**config.mk**
```make
export PLATFORM = ihp-sg13g2
export DESIGN_NAME = ram_port_arbiter
export DESIGN_NICKNAME = d
export VERILOG_FILES = /design/src/rtl/ram_port_arbiter.sv
export SDC_FILE = /design/constraint.sdc
export NUM_CORES = 1
export LEC_CHECK = 0
export BUFFER_PORTS_ARGS = -buffer_cell sg13g2_buf_2
export CORE_AREA = 25 25 88 91
export DETAILED_ROUTE_END_ITERATION = 16
export DIE_AREA = 0 0 113 116
export PLACE_DENSITY = 0.69
export SLEW_MARGIN = 20
export SYNTH_ARGS = -nofsm -noshare
export SYNTH_HDL_FRONTEND = slang
export SYNTH_SLANG_ARGS = --single-unit
```
**constraint.sdc**
```tcl
create_clock -name clk_i -period 1.5 [get_ports clk_i]
set_input_delay 0.3 -clock clk_i [delete_from_list [all_inputs] [get_ports clk_i]]
set_output_delay 0.3 -clock clk_i [all_outputs]
set_load 0.05 [all_outputs]
```
**src/rtl/ram_port_arbiter.sv**
```systemverilog
// ram_port_arbiter
//   Two-requester arbiter that shares one single-port RAM between the LED
//   pattern counter (port 0) and a UART/debug loader (port 1). The RAM
//   registers its read address, so read data comes back one cycle after the
//   grant. Everything runs in the PLL output clock domain.
//
// Ports
//   clk_i, rst_ni          clock, synchronous active-low reset
//   reqN_i/weN_i           per-port request (held until granted), 1 = write
//   addrN_i/wdataN_i       per-port address and write data
//   gntN_o                 beat accepted this cycle (combinational)
//   rvalidN_o/rdataN_o     read response, one cycle after a granted read
//   mem_we_o/mem_addr_o/
//   mem_wdata_o            RAM command, muxed from the granted port
//   mem_rdata_i            RAM read data for the previous cycle's address
//
// Build option
//   ARB_FIXED_PRI_EN       when defined, port 0 has fixed priority (uncapped
//                          bursts, port 1 yields immediately and may starve).
//                          Default: round-robin with a MAX_BURST beat cap.
module ram_port_arbiter #(
    parameter int unsigned DATA_WIDTH = 8,
    parameter int unsigned ADDR_WIDTH = 6,
    parameter int unsigned MAX_BURST  = 4
) (
    input  logic                  clk_i,
    input  logic                  rst_ni,
    input  logic                  req0_i,
    input  logic                  we0_i,
    input  logic [ADDR_WIDTH-1:0] addr0_i,
    input  logic [DATA_WIDTH-1:0] wdata0_i,
    input  logic                  req1_i,
    input  logic                  we1_i,
    input  logic [ADDR_WIDTH-1:0] addr1_i,
    input  logic [DATA_WIDTH-1:0] wdata1_i,
    output logic                  gnt0_o,
    output logic                  gnt1_o,
    output logic                  rvalid0_o,
    output logic                  rvalid1_o,
    output logic [DATA_WIDTH-1:0] rdata0_o,
    output logic [DATA_WIDTH-1:0] rdata1_o,
    output logic                  mem_we_o,
    output logic [ADDR_WIDTH-1:0] mem_addr_o,
    output logic [DATA_WIDTH-1:0] mem_wdata_o,
    input  logic [DATA_WIDTH-1:0] mem_rdata_i
);

    localparam int unsigned CNT_W = $clog2(MAX_BURST + 1);

    typedef enum logic [1:0] {
        IDLE = 2'd0,
        OWN0 = 2'd1,
        OWN1 = 2'd2
    } state_t;

    state_t           state;
    logic [CNT_W-1:0] beat_cnt;
    logic             last;
    logic             gnt0;
    logic             gnt1;
    logic             cnt_sat;

    assign cnt_sat = (beat_cnt == CNT_W'(MAX_BURST));

    // Grant decision; nothing is granted while reset is asserted.
    always_comb begin
        gnt0 = 1'b0;
        gnt1 = 1'b0;
        if (rst_ni) begin
`ifdef ARB_FIXED_PRI_EN
            gnt0 = req0_i;
            gnt1 = req1_i & ~req0_i;
`else
            case (state)
                IDLE: begin
                    if (req0_i && req1_i) begin
                        // Tie goes to the port that was not served last.
                        if (last) gnt0 = 1'b1;
                        else      gnt1 = 1'b1;
                    end else begin
                        gnt0 = req0_i;
                        gnt1 = req1_i;
                    end
                end
                OWN0: begin
                    if (req0_i) begin
                        if (cnt_sat && req1_i) gnt1 = 1'b1;
                        else                   gnt0 = 1'b1;
                    end else begin
                        gnt1 = req1_i;
                    end
                end
                OWN1: begin
                    if (req1_i) begin
                        if (cnt_sat && req0_i) gnt0 = 1'b1;
                        else                   gnt1 = 1'b1;
                    end else begin
                        gnt0 = req0_i;
                    end
                end
                default: begin
                    gnt0 = 1'b0;
                    gnt1 = 1'b0;
                end
            endcase
`endif
        end
    end

    always_ff @(posedge clk_i) begin
        if (!rst_ni) begin
            state     <= IDLE;
            beat_cnt  <= '0;
            last      <= 1'b1;
            rvalid0_o <= 1'b0;
            rvalid1_o <= 1'b0;
        end else begin
            rvalid0_o <= gnt0 & ~we0_i;
            rvalid1_o <= gnt1 & ~we1_i;
            if (gnt0) begin
                state <= OWN0;
                last  <= 1'b0;
                if (state != OWN0) beat_cnt <= CNT_W'(1);
                else if (!cnt_sat) beat_cnt <= beat_cnt + CNT_W'(1);
            end else if (gnt1) begin
                state <= OWN1;
                last  <= 1'b1;
                if (state != OWN1) beat_cnt <= CNT_W'(1);
                else if (!cnt_sat) beat_cnt <= beat_cnt + CNT_W'(1);
            end else begin
                state    <= IDLE;
                beat_cnt <= '0;
            end
        end
    end

    assign gnt0_o      = gnt0;
    assign gnt1_o      = gnt1;
    assign mem_we_o    = (gnt0 & we0_i) | (gnt1 & we1_i);
    assign mem_addr_o  = gnt1 ? addr1_i  : addr0_i;
    assign mem_wdata_o = gnt1 ? wdata1_i : wdata0_i;
    assign rdata0_o    = mem_rdata_i;
    assign rdata1_o    = mem_rdata_i;

endmodule

```
==> reports/qor.yml, run 1 <==
status:
  outcome: "finished, violations left"
  violations: "setup timing"
global_route:
  overflow: 0
  grt_max_degree: 9
  grt_pass1_vias: 825
  grt_pass1_wl_mm: 5.66
  groute.usage.overall_pct: 4.09
  antenna_found_initial: 0
logic_synthesis:
  avgSynthCellArea_um2: 14.2
  syn_area_um2: 1250
  yosysUniqueCellTypes: 26
  synth_top_area_share_pct: 31.4
  ys_top_cells_by_area: "dfrbpq_1 (31%), mux2_1 (20%), buf_1 (9.3%)"
  yosysWarnings: 1
  yosysTopAreaCell: "dfrbpq_1"
  synth_seq_area_share_pct: 31.4
  ys_seq_elements: 8
  synthCells: 88
floorplan:
  coreArea_um2: 4010
  rows: 17
  initial_utilization_pct: 31.2
  fp.dieH_um: 116
  die_area_um2: 13100
  die_w_um: 113
  num_io_pins: 77
  nWellTaps: 0
worst_setup_path:
  end_kind: "output port"
  max_stage_delay_ps: 200
  cp.arrival_ps: 1220
  r2r-start: "beat_cnt[2]"
  r2r_slack_ps: 410
  critPathLaunch: "beat_cnt[2]"
  cp_slowest_cell: "dfrbpq_2"
  crit_type: "register to output port"
  r2r-end: "beat_cnt[0]"
  path_common_cell: "buf_8"
  crit_path_start_kind: "register"
  crit_end: "mem_wdata_o[5]"
  path_max_fanout: 8
  worstPathRequired_ps: 1200
  rr_worst_depth: 7
  cp_cell_sequence: "nor2b_2 > a21oi_2 > nand2b_1 > nand4_1 > buf_4 > buf_8 > mux2_1 > buf_8"
sta:
  drv_slew: 0
  fanout_violations: 0
  finalSetupViolCount: 15
  max-slew-margin-rel_pct: 92.1
  timing.final.ws_setup_ps: -20.9
  rsz0062_at_grt: "yes"
  hold_ws_ps: 261
  hold_violations: 0
  post-route-min-period_ps: 1520
  timing.fmax_mhz: 658
  finalCritPeriodShare_pct: 101
  tightest_slew_ps: 199
  fin_skew_ps: 4.66
placement:
  place_ws_ps: -6.02
  place.gp.congestion: 0.594
  postPlaceCellArea_um2: 1730
  dp_hpwl_mm: 3.25
  io_buffers: 52
final_layout:
  antenna_cells: 0
  nFillCells: 246
  regArea_um2: 399
  drive_gt1_share_pct: 46.9
  mostFrequentLayoutCell: "buf_2"
  fin_area_um2: 2030
  nets: 188
  final_cell_mix: "buf_2 (42), buf_8 (15), mux2_1 (14)"
  multi_input_area_um2: 664
  areaGrowthSynthToFinish_pct: 62.7
clock_tree:
  cts_buffers: 3
  clockRootBuffer: "buf_2"
  holdBufCountCts: 0
  cts-htree-levels: 1
  numClockSinks: 8
  cts_tree: "done"
  clk_pin_slew_worst_paths_ps: 60
  insertion_delay_ps: 160
  clk_path_buf_depth: 2
power_and_ir_drop:
  seq_power_share_pct: 46.5
  cellLeakagePower_nw: 139
  vdd_ir_drop_max_v: 0.00196
  internal_power_w: 0.000485
  pwr-share-clk_pct: 14.6
  p_comb_share_pct: 38.9
  power_density_nw_per_um2: 330
  power.switching_fraction_pct: 27.9
  p_switching_w: 0.000187
drt:
  drtAntennaViolNets: 0
  route.metal3.wl_mm: 2.12
  viasPerCell: 5.11
  avgRoutedWirePerCell_um: 26.6
  wl_metal4_um: 51
  drt_iter0_markers: 81
  drc_errors: 0
  wl_metal2_mm: 1.69
  vias: 741
  drt_wl_total_mm: 3.86
  dr.pass1.iters: 4
hold_path:
  hold_path.class: "input port to register"
job:
  maxCapViolCount: 0
[power by group through the flow]
| stage | logic, W | clock network, W | registers [W] |
|---|---|---|---|
| CTS | 0.000253 | 0.0000970 | 0.000312 |
| floorplan | 0.000171 | 0 | 0.000316 |
| finish | 0.000261 | 0.0000982 | 0.000312 |
| global placement | 0.000205 | 0 | 0.000314 |
| detailed placement | 0.000207 | 0 | 0.000315 |
| global route | 0.000277 | 0.000110 | 0.000313 |
[critical path, delay by kind of cell, from the launching register on]
kind | cells | cell delay (ps)
AND/OR/NAND/NOR | 3 | 310
multiplexers | 1 | 170
flip-flops | 1 | 200
AO/OA/AOI/OAI | 1 | 90
buffers and inverters | 3 | 310
[layer usage]
metal,up-vias,GRT usage (%),part of all wire [%]
Metal1,399,-,-
Metal5,-,0,0
Metal3,17,7.95,55
Metal4,0,0.0703,1.3
Metal2,325,8.30,44
[how the worst min path moves through the flow]
stage | start | end | cells past startpoint
floorplan | beat_cnt[2] | beat_cnt[2] | 2
global placement | beat_cnt[2] | beat_cnt[2] | 2
detailed placement | last | last | 2
CTS | we1_i | rvalid1_o | 2
global route | we0_i | rvalid0_o | 2
finish | we1_i | rvalid1_o | 2
[registers in the layout, summed over array words and instances (netlist names)]
signal and count:
beat_cnt 3, last 1, rvalid0_o 1, rvalid1_o 1, state 2
[cell families after synthesis]
group	share of synthesized area, %
multiplexers	20.3
AO/OA/AOI/OAI	9.29
buffers and inverters	15.4
other	0.581
XOR/XNOR	3.48
flip-flops	31.4
AND/OR/NAND/NOR	19.6
[Yosys cell counts, drive strengths merged]
library cell / count
a21oi: 5
o21ai: 2
nand3: 5
a22oi: 1
nand2b: 2
mux2: 14
a221oi: 2
nand4: 2
nor2b: 3
and3: 1
buf: 18
nor2: 3
a21o: 1
dfrbpq: 8
nor3: 4
nand2: 3
nand3b: 1
and2: 2
inv: 7
xnor2: 1
tiehi: 1
xor2: 2
[cell type report]
class	instances	area share, %
repair buffers	64	41.3
multi-input cells	54	32.6
flip-flops and latches	8	19.6
tie cells	8	2.85
inverters	7	1.87
clock buffers	4	1.69
[per-stage QoR]
step	power [W]	setup TNS (ps)	instances	util [%]
2_1_floorplan	0.000487	-227	95	-
3_3_place_gp	0.000519	-128	138	43.1
3_5_place_dp	0.000522	-25.2	138	43.1
4_1_cts	0.000662	-85.0	144	49.2
5_1_grt	0.000700	-1410	145	50.7
6_report	0.000672	-167	145	50.7
[repair_timing]
action	CTS	global route
setup buffers	2	1
resized for setup	29	8
setup endpoints to repair	16	17
endpoints found under the hold margin	0	0
cloned	0	0
pin swaps	0	1
(Power assumes the default switching activity.)
==> run 2: changes to the inputs <==
ABC_AREA = 1   (was unset)
CAP_MARGIN = 20   (was unset)
PLACE_DENSITY = 0.7   (was 0.69)
==> run 2 against run 1 <==
Against the previous run: the flow still finishes with violations (setup timing); sequential power about the same; combinational power up 22%; die area unchanged; routed wire length up 7.1%; synthesized cell count up 32%; cell count up 18%; final area down 3.5%; worst hold slack better by 0.75 ps; clock power down 16%; sequential cell count unchanged; total power up 6.3%; critical path type unchanged; critical endpoint is now mem_wdata_o[0].
==> reports/qor.yml, run 2 <==
status:
  outcome: "finished, violations left"
  violations: "setup timing"
logic_synthesis:
  avgSynthCellArea_um2: 11.2  # -21%
  synth_simple_gate_area_share_pct: 33.8  # +14 points
  syn_area_um2: 1300  # +4.2%
  synth-main-ff-cell: "dfrbpq_1"
  yosysWarnings: 1  # unchanged
  synth_mux_area_share_pct: 0  # -20 points
  ys_seq_elements: 8  # unchanged
  synthCells: 116  # +32%
  synth_seq_area_share_pct: 30.1  # -1.3 points
  ys_top_cells_by_area: "dfrbpq_1 (30%), nand2_1 (14%), o21ai_1 (10%)"
  synth.most_common_cell: "nand2_1"
  synth_xor_area_share_pct: 1.11  # -2.4 points
  synth_compound_area_share_pct: 12.5  # +3.2 points
  yosysUniqueCellTypes: 19  # -27%
  synthTopCellsByCount: "nand2_1 (25), inv_1 (18), buf_1 (16)"
  yosysTopAreaCell: "dfrbpq_1"
  synth_comb_area_leader: "simple AND/OR/NAND/NOR gates"
  synth_top_area_share_pct: 30.1  # -1.3 points
final_layout:
  areaGrowthSynthToFinish_pct: 50.7
  largest_reg_flops: 3  # unchanged
  nets: 215  # +14%
  final_cell_mix: "buf_2 (39), nand2_2 (17), inv_1 (17)"
  largest_registers: "beat_cnt x3, state x2"
  drive_gt1_share_pct: 46.8  # -0.11 points
  nFillCells: 262  # +6.5%
  mostFrequentLayoutCell: "buf_2"
  regMostFlops: "beat_cnt"
  antenna_cells: 0  # unchanged
  fin_area_um2: 1960  # -3.5%
  final_cell_count_no_fill: 171  # +18%
sta:
  tightest_slew_ps: 141  # -57.5 ps
  timing.fmax_mhz: 644  # -2.1%
  fin_skew_ps: 1.82  # -2.84 ps
  rsz0062_at_grt: "yes"
  hold_violations: 0  # unchanged
  drv_slew: 0  # unchanged
  hold_ws_ps: 261  # +0.746 ps
  finalCritPeriodShare_pct: 104  # +2.2 points
  post-route-min-period_ps: 1550  # +32.8 ps
  finalSetupViolCount: 13  # -2
  timing.final.ws_setup_ps: -53.7  # -32.8 ps
  fanout_violations: 0  # unchanged
  max-slew-margin-rel_pct: 94.4  # +2.3 points
global_route:
  use_metal3_pct: 7.50  # -0.45 points
  metal2_usage_pct: 9.85  # +1.5 points
  antenna_found_initial: 0  # unchanged
  grt_max_degree: 9  # unchanged
  gr-usage-metal4_pct: 0.141  # +0.070 points
  grt_pass1_wl_mm: 5.93  # +4.7%
  overflow: 0  # unchanged
  grt_pass1_vias: 821  # -0.48%
  grt-busiest-layer: "Metal2"
  groute.usage.overall_pct: 4.32  # +0.23 points
power_and_ir_drop:
  power_density_nw_per_um2: 364  # +10%
  vdd_ir_drop_max_v: 0.00209  # +6.7%
  cellLeakagePower_nw: 140  # +0.13%
  power_w: 0.000715  # +6.3%
clock_tree:
  cts_tree: "done"
  clk_path_buf_depth: 2  # unchanged
  clk_pin_slew_worst_paths_ps: 40  # -20 ps
  numClockSinks: 8  # unchanged
  clockRootBuffer: "buf_2"
  insertion_delay_ps: 150  # about the same
  cts-htree-levels: 1  # unchanged
  cts_buffers: 3  # unchanged
drt:
  drc_errors: 0  # unchanged
  drt_wl_total_mm: 4.13  # +7.1%
  avgRoutedWirePerCell_um: 24.2  # -9.2%
  dr.pass1.iters: 4  # unchanged
  viasPerCell: 4.80  # -6.0%
  vias: 821  # +11%
  drtAntennaViolNets: 0  # unchanged
  drt_iter0_markers: 67  # -17%
floorplan:
  nWellTaps: 0  # unchanged
  num_io_pins: 77  # unchanged
  die_area_um2: 13100  # unchanged
  rows: 17  # unchanged
  die_w_um: 113  # unchanged
  coreArea_um2: 4010  # unchanged
  fp.dieH_um: 116  # unchanged
  initial_utilization_pct: 32.5  # +1.3 points
placement:
  place_ws_ps: 1.20  # +7.22 ps
  postPlaceCellArea_um2: 1730  # -0.11%
  dp_cells: 165  # +20%
  place.gp.congestion: 0.581  # -2.1%
  io_buffers: 52  # unchanged
  dp_hpwl_mm: 3.53  # +8.6%
worst_setup_path:
  end_kind: "output port"
  cp.arrival_ps: 1250  # +30 ps
  crit_path_start_kind: "register"
  r2r-start: "beat_cnt[0]"
  rr_worst_depth: 11  # +4
  crit_type: "register to output port"
  r2r-end: "beat_cnt[0]"
  r2r_slack_ps: 410  # about the same
  worstPathRequired_ps: 1200  # about the same
  path_max_fanout: 8  # unchanged
job:
  maxCapViolCount: 0  # unchanged
hold_path:
  hp-start: "we0_i"
  hold_path.class: "input port to register"
  min_to: "rvalid0_o"
  whs_path_depth: 2  # unchanged
## run 2: cell types whose count changed in the layout (fill, tap and decap cells not counted), sizes merged, moves of 2 or more
cell	before	now
a21oi	5	3
a221oi	2	0
and2	2	0
inv	7	18
mux2	14	0
nand2	3	33
nor3	4	1
o21ai	2	15
## run 2: layout make-up
| cell class | instances | area [um2] | area share, % |
|---|---|---|---|
| Clock buffer | 3 | 27.2 | 1.39 |
| Inverter | 18 | 111 | 5.64 |
| Multi-Input combinational cell | 70 | 651 | 33.2 |
| Sequential cell | 8 | 396 | 20.1 |
| Tie cell | 8 | 58.1 | 2.96 |
| Timing Repair Buffer | 64 | 720 | 36.7 |
## run 2: worst max path at each step
stage / startpoint / end / slack (ps)
after floorplan: req0_i / mem_addr_o[0] / 20
after global placement: req1_i / mem_we_o / 60
after detailed placement: req0_i / mem_wdata_o[0] / 1
after CTS: beat_cnt[1] / mem_wdata_o[0] / -40
after global routing: beat_cnt[0] / mem_wdata_o[0] / -160
final: beat_cnt[0] / mem_wdata_o[0] / -50
## run 2: cells by family after synthesis
| group | Yosys count |
|---|---|
| xor+xnor | 1 |
| flops | 8 |
| compound gates | 18 |
| buf+inv | 37 |
| other cells | 1 |
| simple gates | 51 |
## run 2: where the power goes
group	internal, W	switching [W]
sequential	0.000308	0.00000675
combinational	0.000130	0.000188
clock	0.0000394	0.0000427
total	0.000477	0.000237
## run 2: worst max-delay path, cell delays in order, from the launching register on
cell,delay (ps)
dfrbpq_2,200
nor2_2,90
nand3_1,100
nand2_1,50
nand2_1,50
nand3_1,60
nand2_2,140
buf_8,130
o21ai_1,120
buf_4,170
## run 2: metal layers
metal	routed length (um)	part of all wire (%)	up-vias
Metal1	-	-	451
Metal2	2110	51	358
Metal3	1970	48	12
Metal4	49	1.2	0
Metal5	0	0	-
## run 2: per-stage QoR
stage / util [%] / setup TNS [ps]
after global routing: 49.0 / -1800
after floorplan: - / 0
after CTS: 45.5 / -156
after detailed placement: 43.0 / 0
final: 49.0 / -302
after global placement: 43.0 / 0
## run 2: what timing repair did
item,in CTS,in global routing
setup buffers,1,2
resized for setup,12,24
endpoints found under the setup margin,13,16
pin swaps,0,1
cloned,0,0
hold buffers,0,0
==> run 3: changes to the inputs <==
CTS_BUF_LIST = sg13g2_buf_16   (was unset)
==> run 3 against run 2 <==
Against the previous run: the run still ends with setup timing unresolved; setup slack better by 47 ps; clock power grew to 4.4 times the previous value; die area stayed put; routed wire length is 1.8% higher; cell count is 0.58% higher; global-route usage hardly changed; combinational power hardly changed; total power is 39% higher; final area is 4.9% higher; highest routed layer unchanged.
==> reports/qor.yml, run 3 (synthesized netlist as in run 2, its figures left out) <==
drt:
  viasPerCell: 4.79  # -0.22%
  vias: 824  # +0.37%
  drtAntennaViolNets: 0  # unchanged
  drt_iter0_markers: 61  # -9.0%
  wl_metal2_mm: 2.17  # +2.7%
  drc_errors: 0  # unchanged
  route.metal3.wl_mm: 1.97  # about the same
  drt_wl_total_mm: 4.21  # +1.8%
  wl_metal4_um: 70  # +43%
  dr.pass1.iters: 4  # unchanged
  avgRoutedWirePerCell_um: 24.5  # +1.2%
global_route:
  grt_pass1_wl_mm: 5.93  # unchanged
  overflow: 0  # unchanged
  antenna_found_initial: 0  # unchanged
  groute.usage.overall_pct: 4.29  # -0.031 points
  grt_max_degree: 9  # unchanged
  grt_pass1_vias: 828  # +0.85%
status:
  outcome: "finished, violations left"
  violations: "setup timing"
power_and_ir_drop:
  internal_power_w: 0.000730  # +53%
  seq_power_share_pct: 31.8  # -12 points
  cellLeakagePower_nw: 136  # -2.3%
  power.switching_fraction_pct: 26.7  # -6.4 points
  p_switching_w: 0.000266  # +12%
  p_comb_share_pct: 31.8  # -13 points
  pwr-share-clk_pct: 36.5  # +25 points
  power_density_nw_per_um2: 484  # +33%
  vdd_ir_drop_max_v: 0.00248  # +19%
worst_setup_path:
  end_kind: "output port"
  worstPathRequired_ps: 1200  # about the same
  path_max_fanout: 8  # unchanged
  critPathTopFamily: "simple AND/OR/NAND/NOR gates"
  cp_slowest_cell: "dfrbpq_2"
  crit_buf_inv: 2  # unchanged
  r2r_slack_ps: 440  # +30 ps
  max_stage_delay_ps: 190  # about the same
  cp.arrival_ps: 1210  # -40 ps
  cp_cell_sequence: "nor2_2 > nand3_1 > nand2_1 > nand2_1 > nand3_1 > nand2_2 > buf_8 > o21ai_1 > buf_4"
  crit_type: "register to output port"
  crit_path_start_kind: "register"
sta:
  rsz0062_at_grt: "yes"
  tightest_slew_ps: 141  # -0.571 ps
  timing.fmax_mhz: 664  # +3.1%
  fanout_violations: 0  # unchanged
  fin_skew_ps: 0.423  # -1.40 ps
  hold_ws_ps: 298  # +36.1 ps
  finalSetupViolCount: 1  # -12
  finalCritPeriodShare_pct: 100  # -3.1 points
  drv_slew: 0  # unchanged
  post-route-min-period_ps: 1510  # -46.7 ps
  timing.final.ws_setup_ps: -6.93  # +46.7 ps
  max-slew-margin-rel_pct: 94.4  # about the same
  hold_violations: 0  # unchanged
floorplan:
  coreArea_um2: 4010  # unchanged
  die_w_um: 113  # unchanged
  nWellTaps: 0  # unchanged
  initial_utilization_pct: 32.5  # unchanged
  num_io_pins: 77  # unchanged
  fp.dieH_um: 116  # unchanged
  die_area_um2: 13100  # unchanged
  rows: 17  # unchanged
job:
  maxCapViolCount: 0  # unchanged
clock_tree:
  clk_pin_slew_worst_paths_ps: 20  # -20 ps
  cts_buffers: 3  # unchanged
  numClockSinks: 8  # unchanged
  clockRootBuffer: "buf_16"
  cts-htree-levels: 1  # unchanged
  cts_tree: "done"
  clk_path_buf_depth: 2  # unchanged
  insertion_delay_ps: 120  # -30 ps
final_layout:
  largest_registers: "beat_cnt x3, state x2"
  largest_reg_flops: 3  # unchanged
  nFillCells: 256  # -2.3%
  nets: 216  # +0.47%
  areaGrowthSynthToFinish_pct: 58.1
  antenna_cells: 0  # unchanged
  final_cell_mix: "buf_2 (37), nand2_1 (18), inv_1 (17)"
  drive_gt1_share_pct: 45.3  # -1.4 points
  final_cell_count_no_fill: 172  # +0.58%
  mostFrequentLayoutCell: "buf_2"
  regMostFlops: "beat_cnt"
placement:
  dp_hpwl_mm: 3.53  # unchanged
  dp_cells: 165  # unchanged
  io_buffers: 52  # unchanged
  place.gp.congestion: 0.581  # unchanged
hold_path:
  hold_path.class: "input port to register"
-- run 3: cell count changes in the layout (fill, tap and decap cells not counted) --
cell / delta
buf_1: +1
buf_16: +3
buf_2: -2
buf_4: -1
inv_4: +1
inv_8: -1
nand2_1: +2
nand2_2: -2
-- run 3: what timing repair did --
action / 4_1_cts / 5_1_grt
hold buffers: 0 / 0
gates cloned: 0 / 0
setup buffers: 1 / 3
setup endpoints to repair: 9 / 16
gates resized for setup: 5 / 27
pin swaps: 0 / 5
-- run 3: metal layers --
layer   GRT usage [%]  up-vias  part of all wire [%]
Metal2           9.67      356                    52
Metal1              -      454                     -
Metal4          0.211        0                   1.7
Metal3           7.47       14                    47
Metal5              0        -                     0
-- run 3: final cells by class --
class                   count  area (um2)  share of cell area, %
multi-input cells          70         644                   31.3
clock buffers               3         136                   6.61
repair buffers             65         722                   35.1
inverters                  18         103                   5.02
flip-flops and latches      8         396                   19.2
tie cells                   8        58.1                   2.82
-- run 3: worst paths after layout --
kind	startpoint	endpoint	depth (start not counted)
max	beat_cnt[0]	mem_wdata_o[0]	9
min	we0_i	rvalid0_o	2
max reg2reg	state[1]	rvalid0_o	7
min reg2reg	last	last	2
-- run 3: power by group through the flow --
stage	Clock, W	Combinational [W]	Sequential (W)
after CTS	0.000369	0.000276	0.000315
after detailed placement	0	0.000268	0.000316
final	0.000363	0.000316	0.000317
after global routing	0.000384	0.000338	0.000318
after global placement	0	0.000262	0.000316
after floorplan	0	0.000220	0.000320
-- run 3: stage by stage --
stage          setup WS, ps  setup TNS (ps)  total power (W)  util (%)  instance area, um2
6_report              -6.93           -6.93         0.000996      51.4                2060
5_1_grt                -104            -875          0.00104      51.4                2060
4_1_cts               -1.76           -1.76         0.000961      47.3                1900
3_5_place_dp           1.20               0         0.000584      43.0                1730
3_3_place_gp           57.0               0         0.000578      43.0                1730
2_1_floorplan          23.6               0         0.000539         -                1350
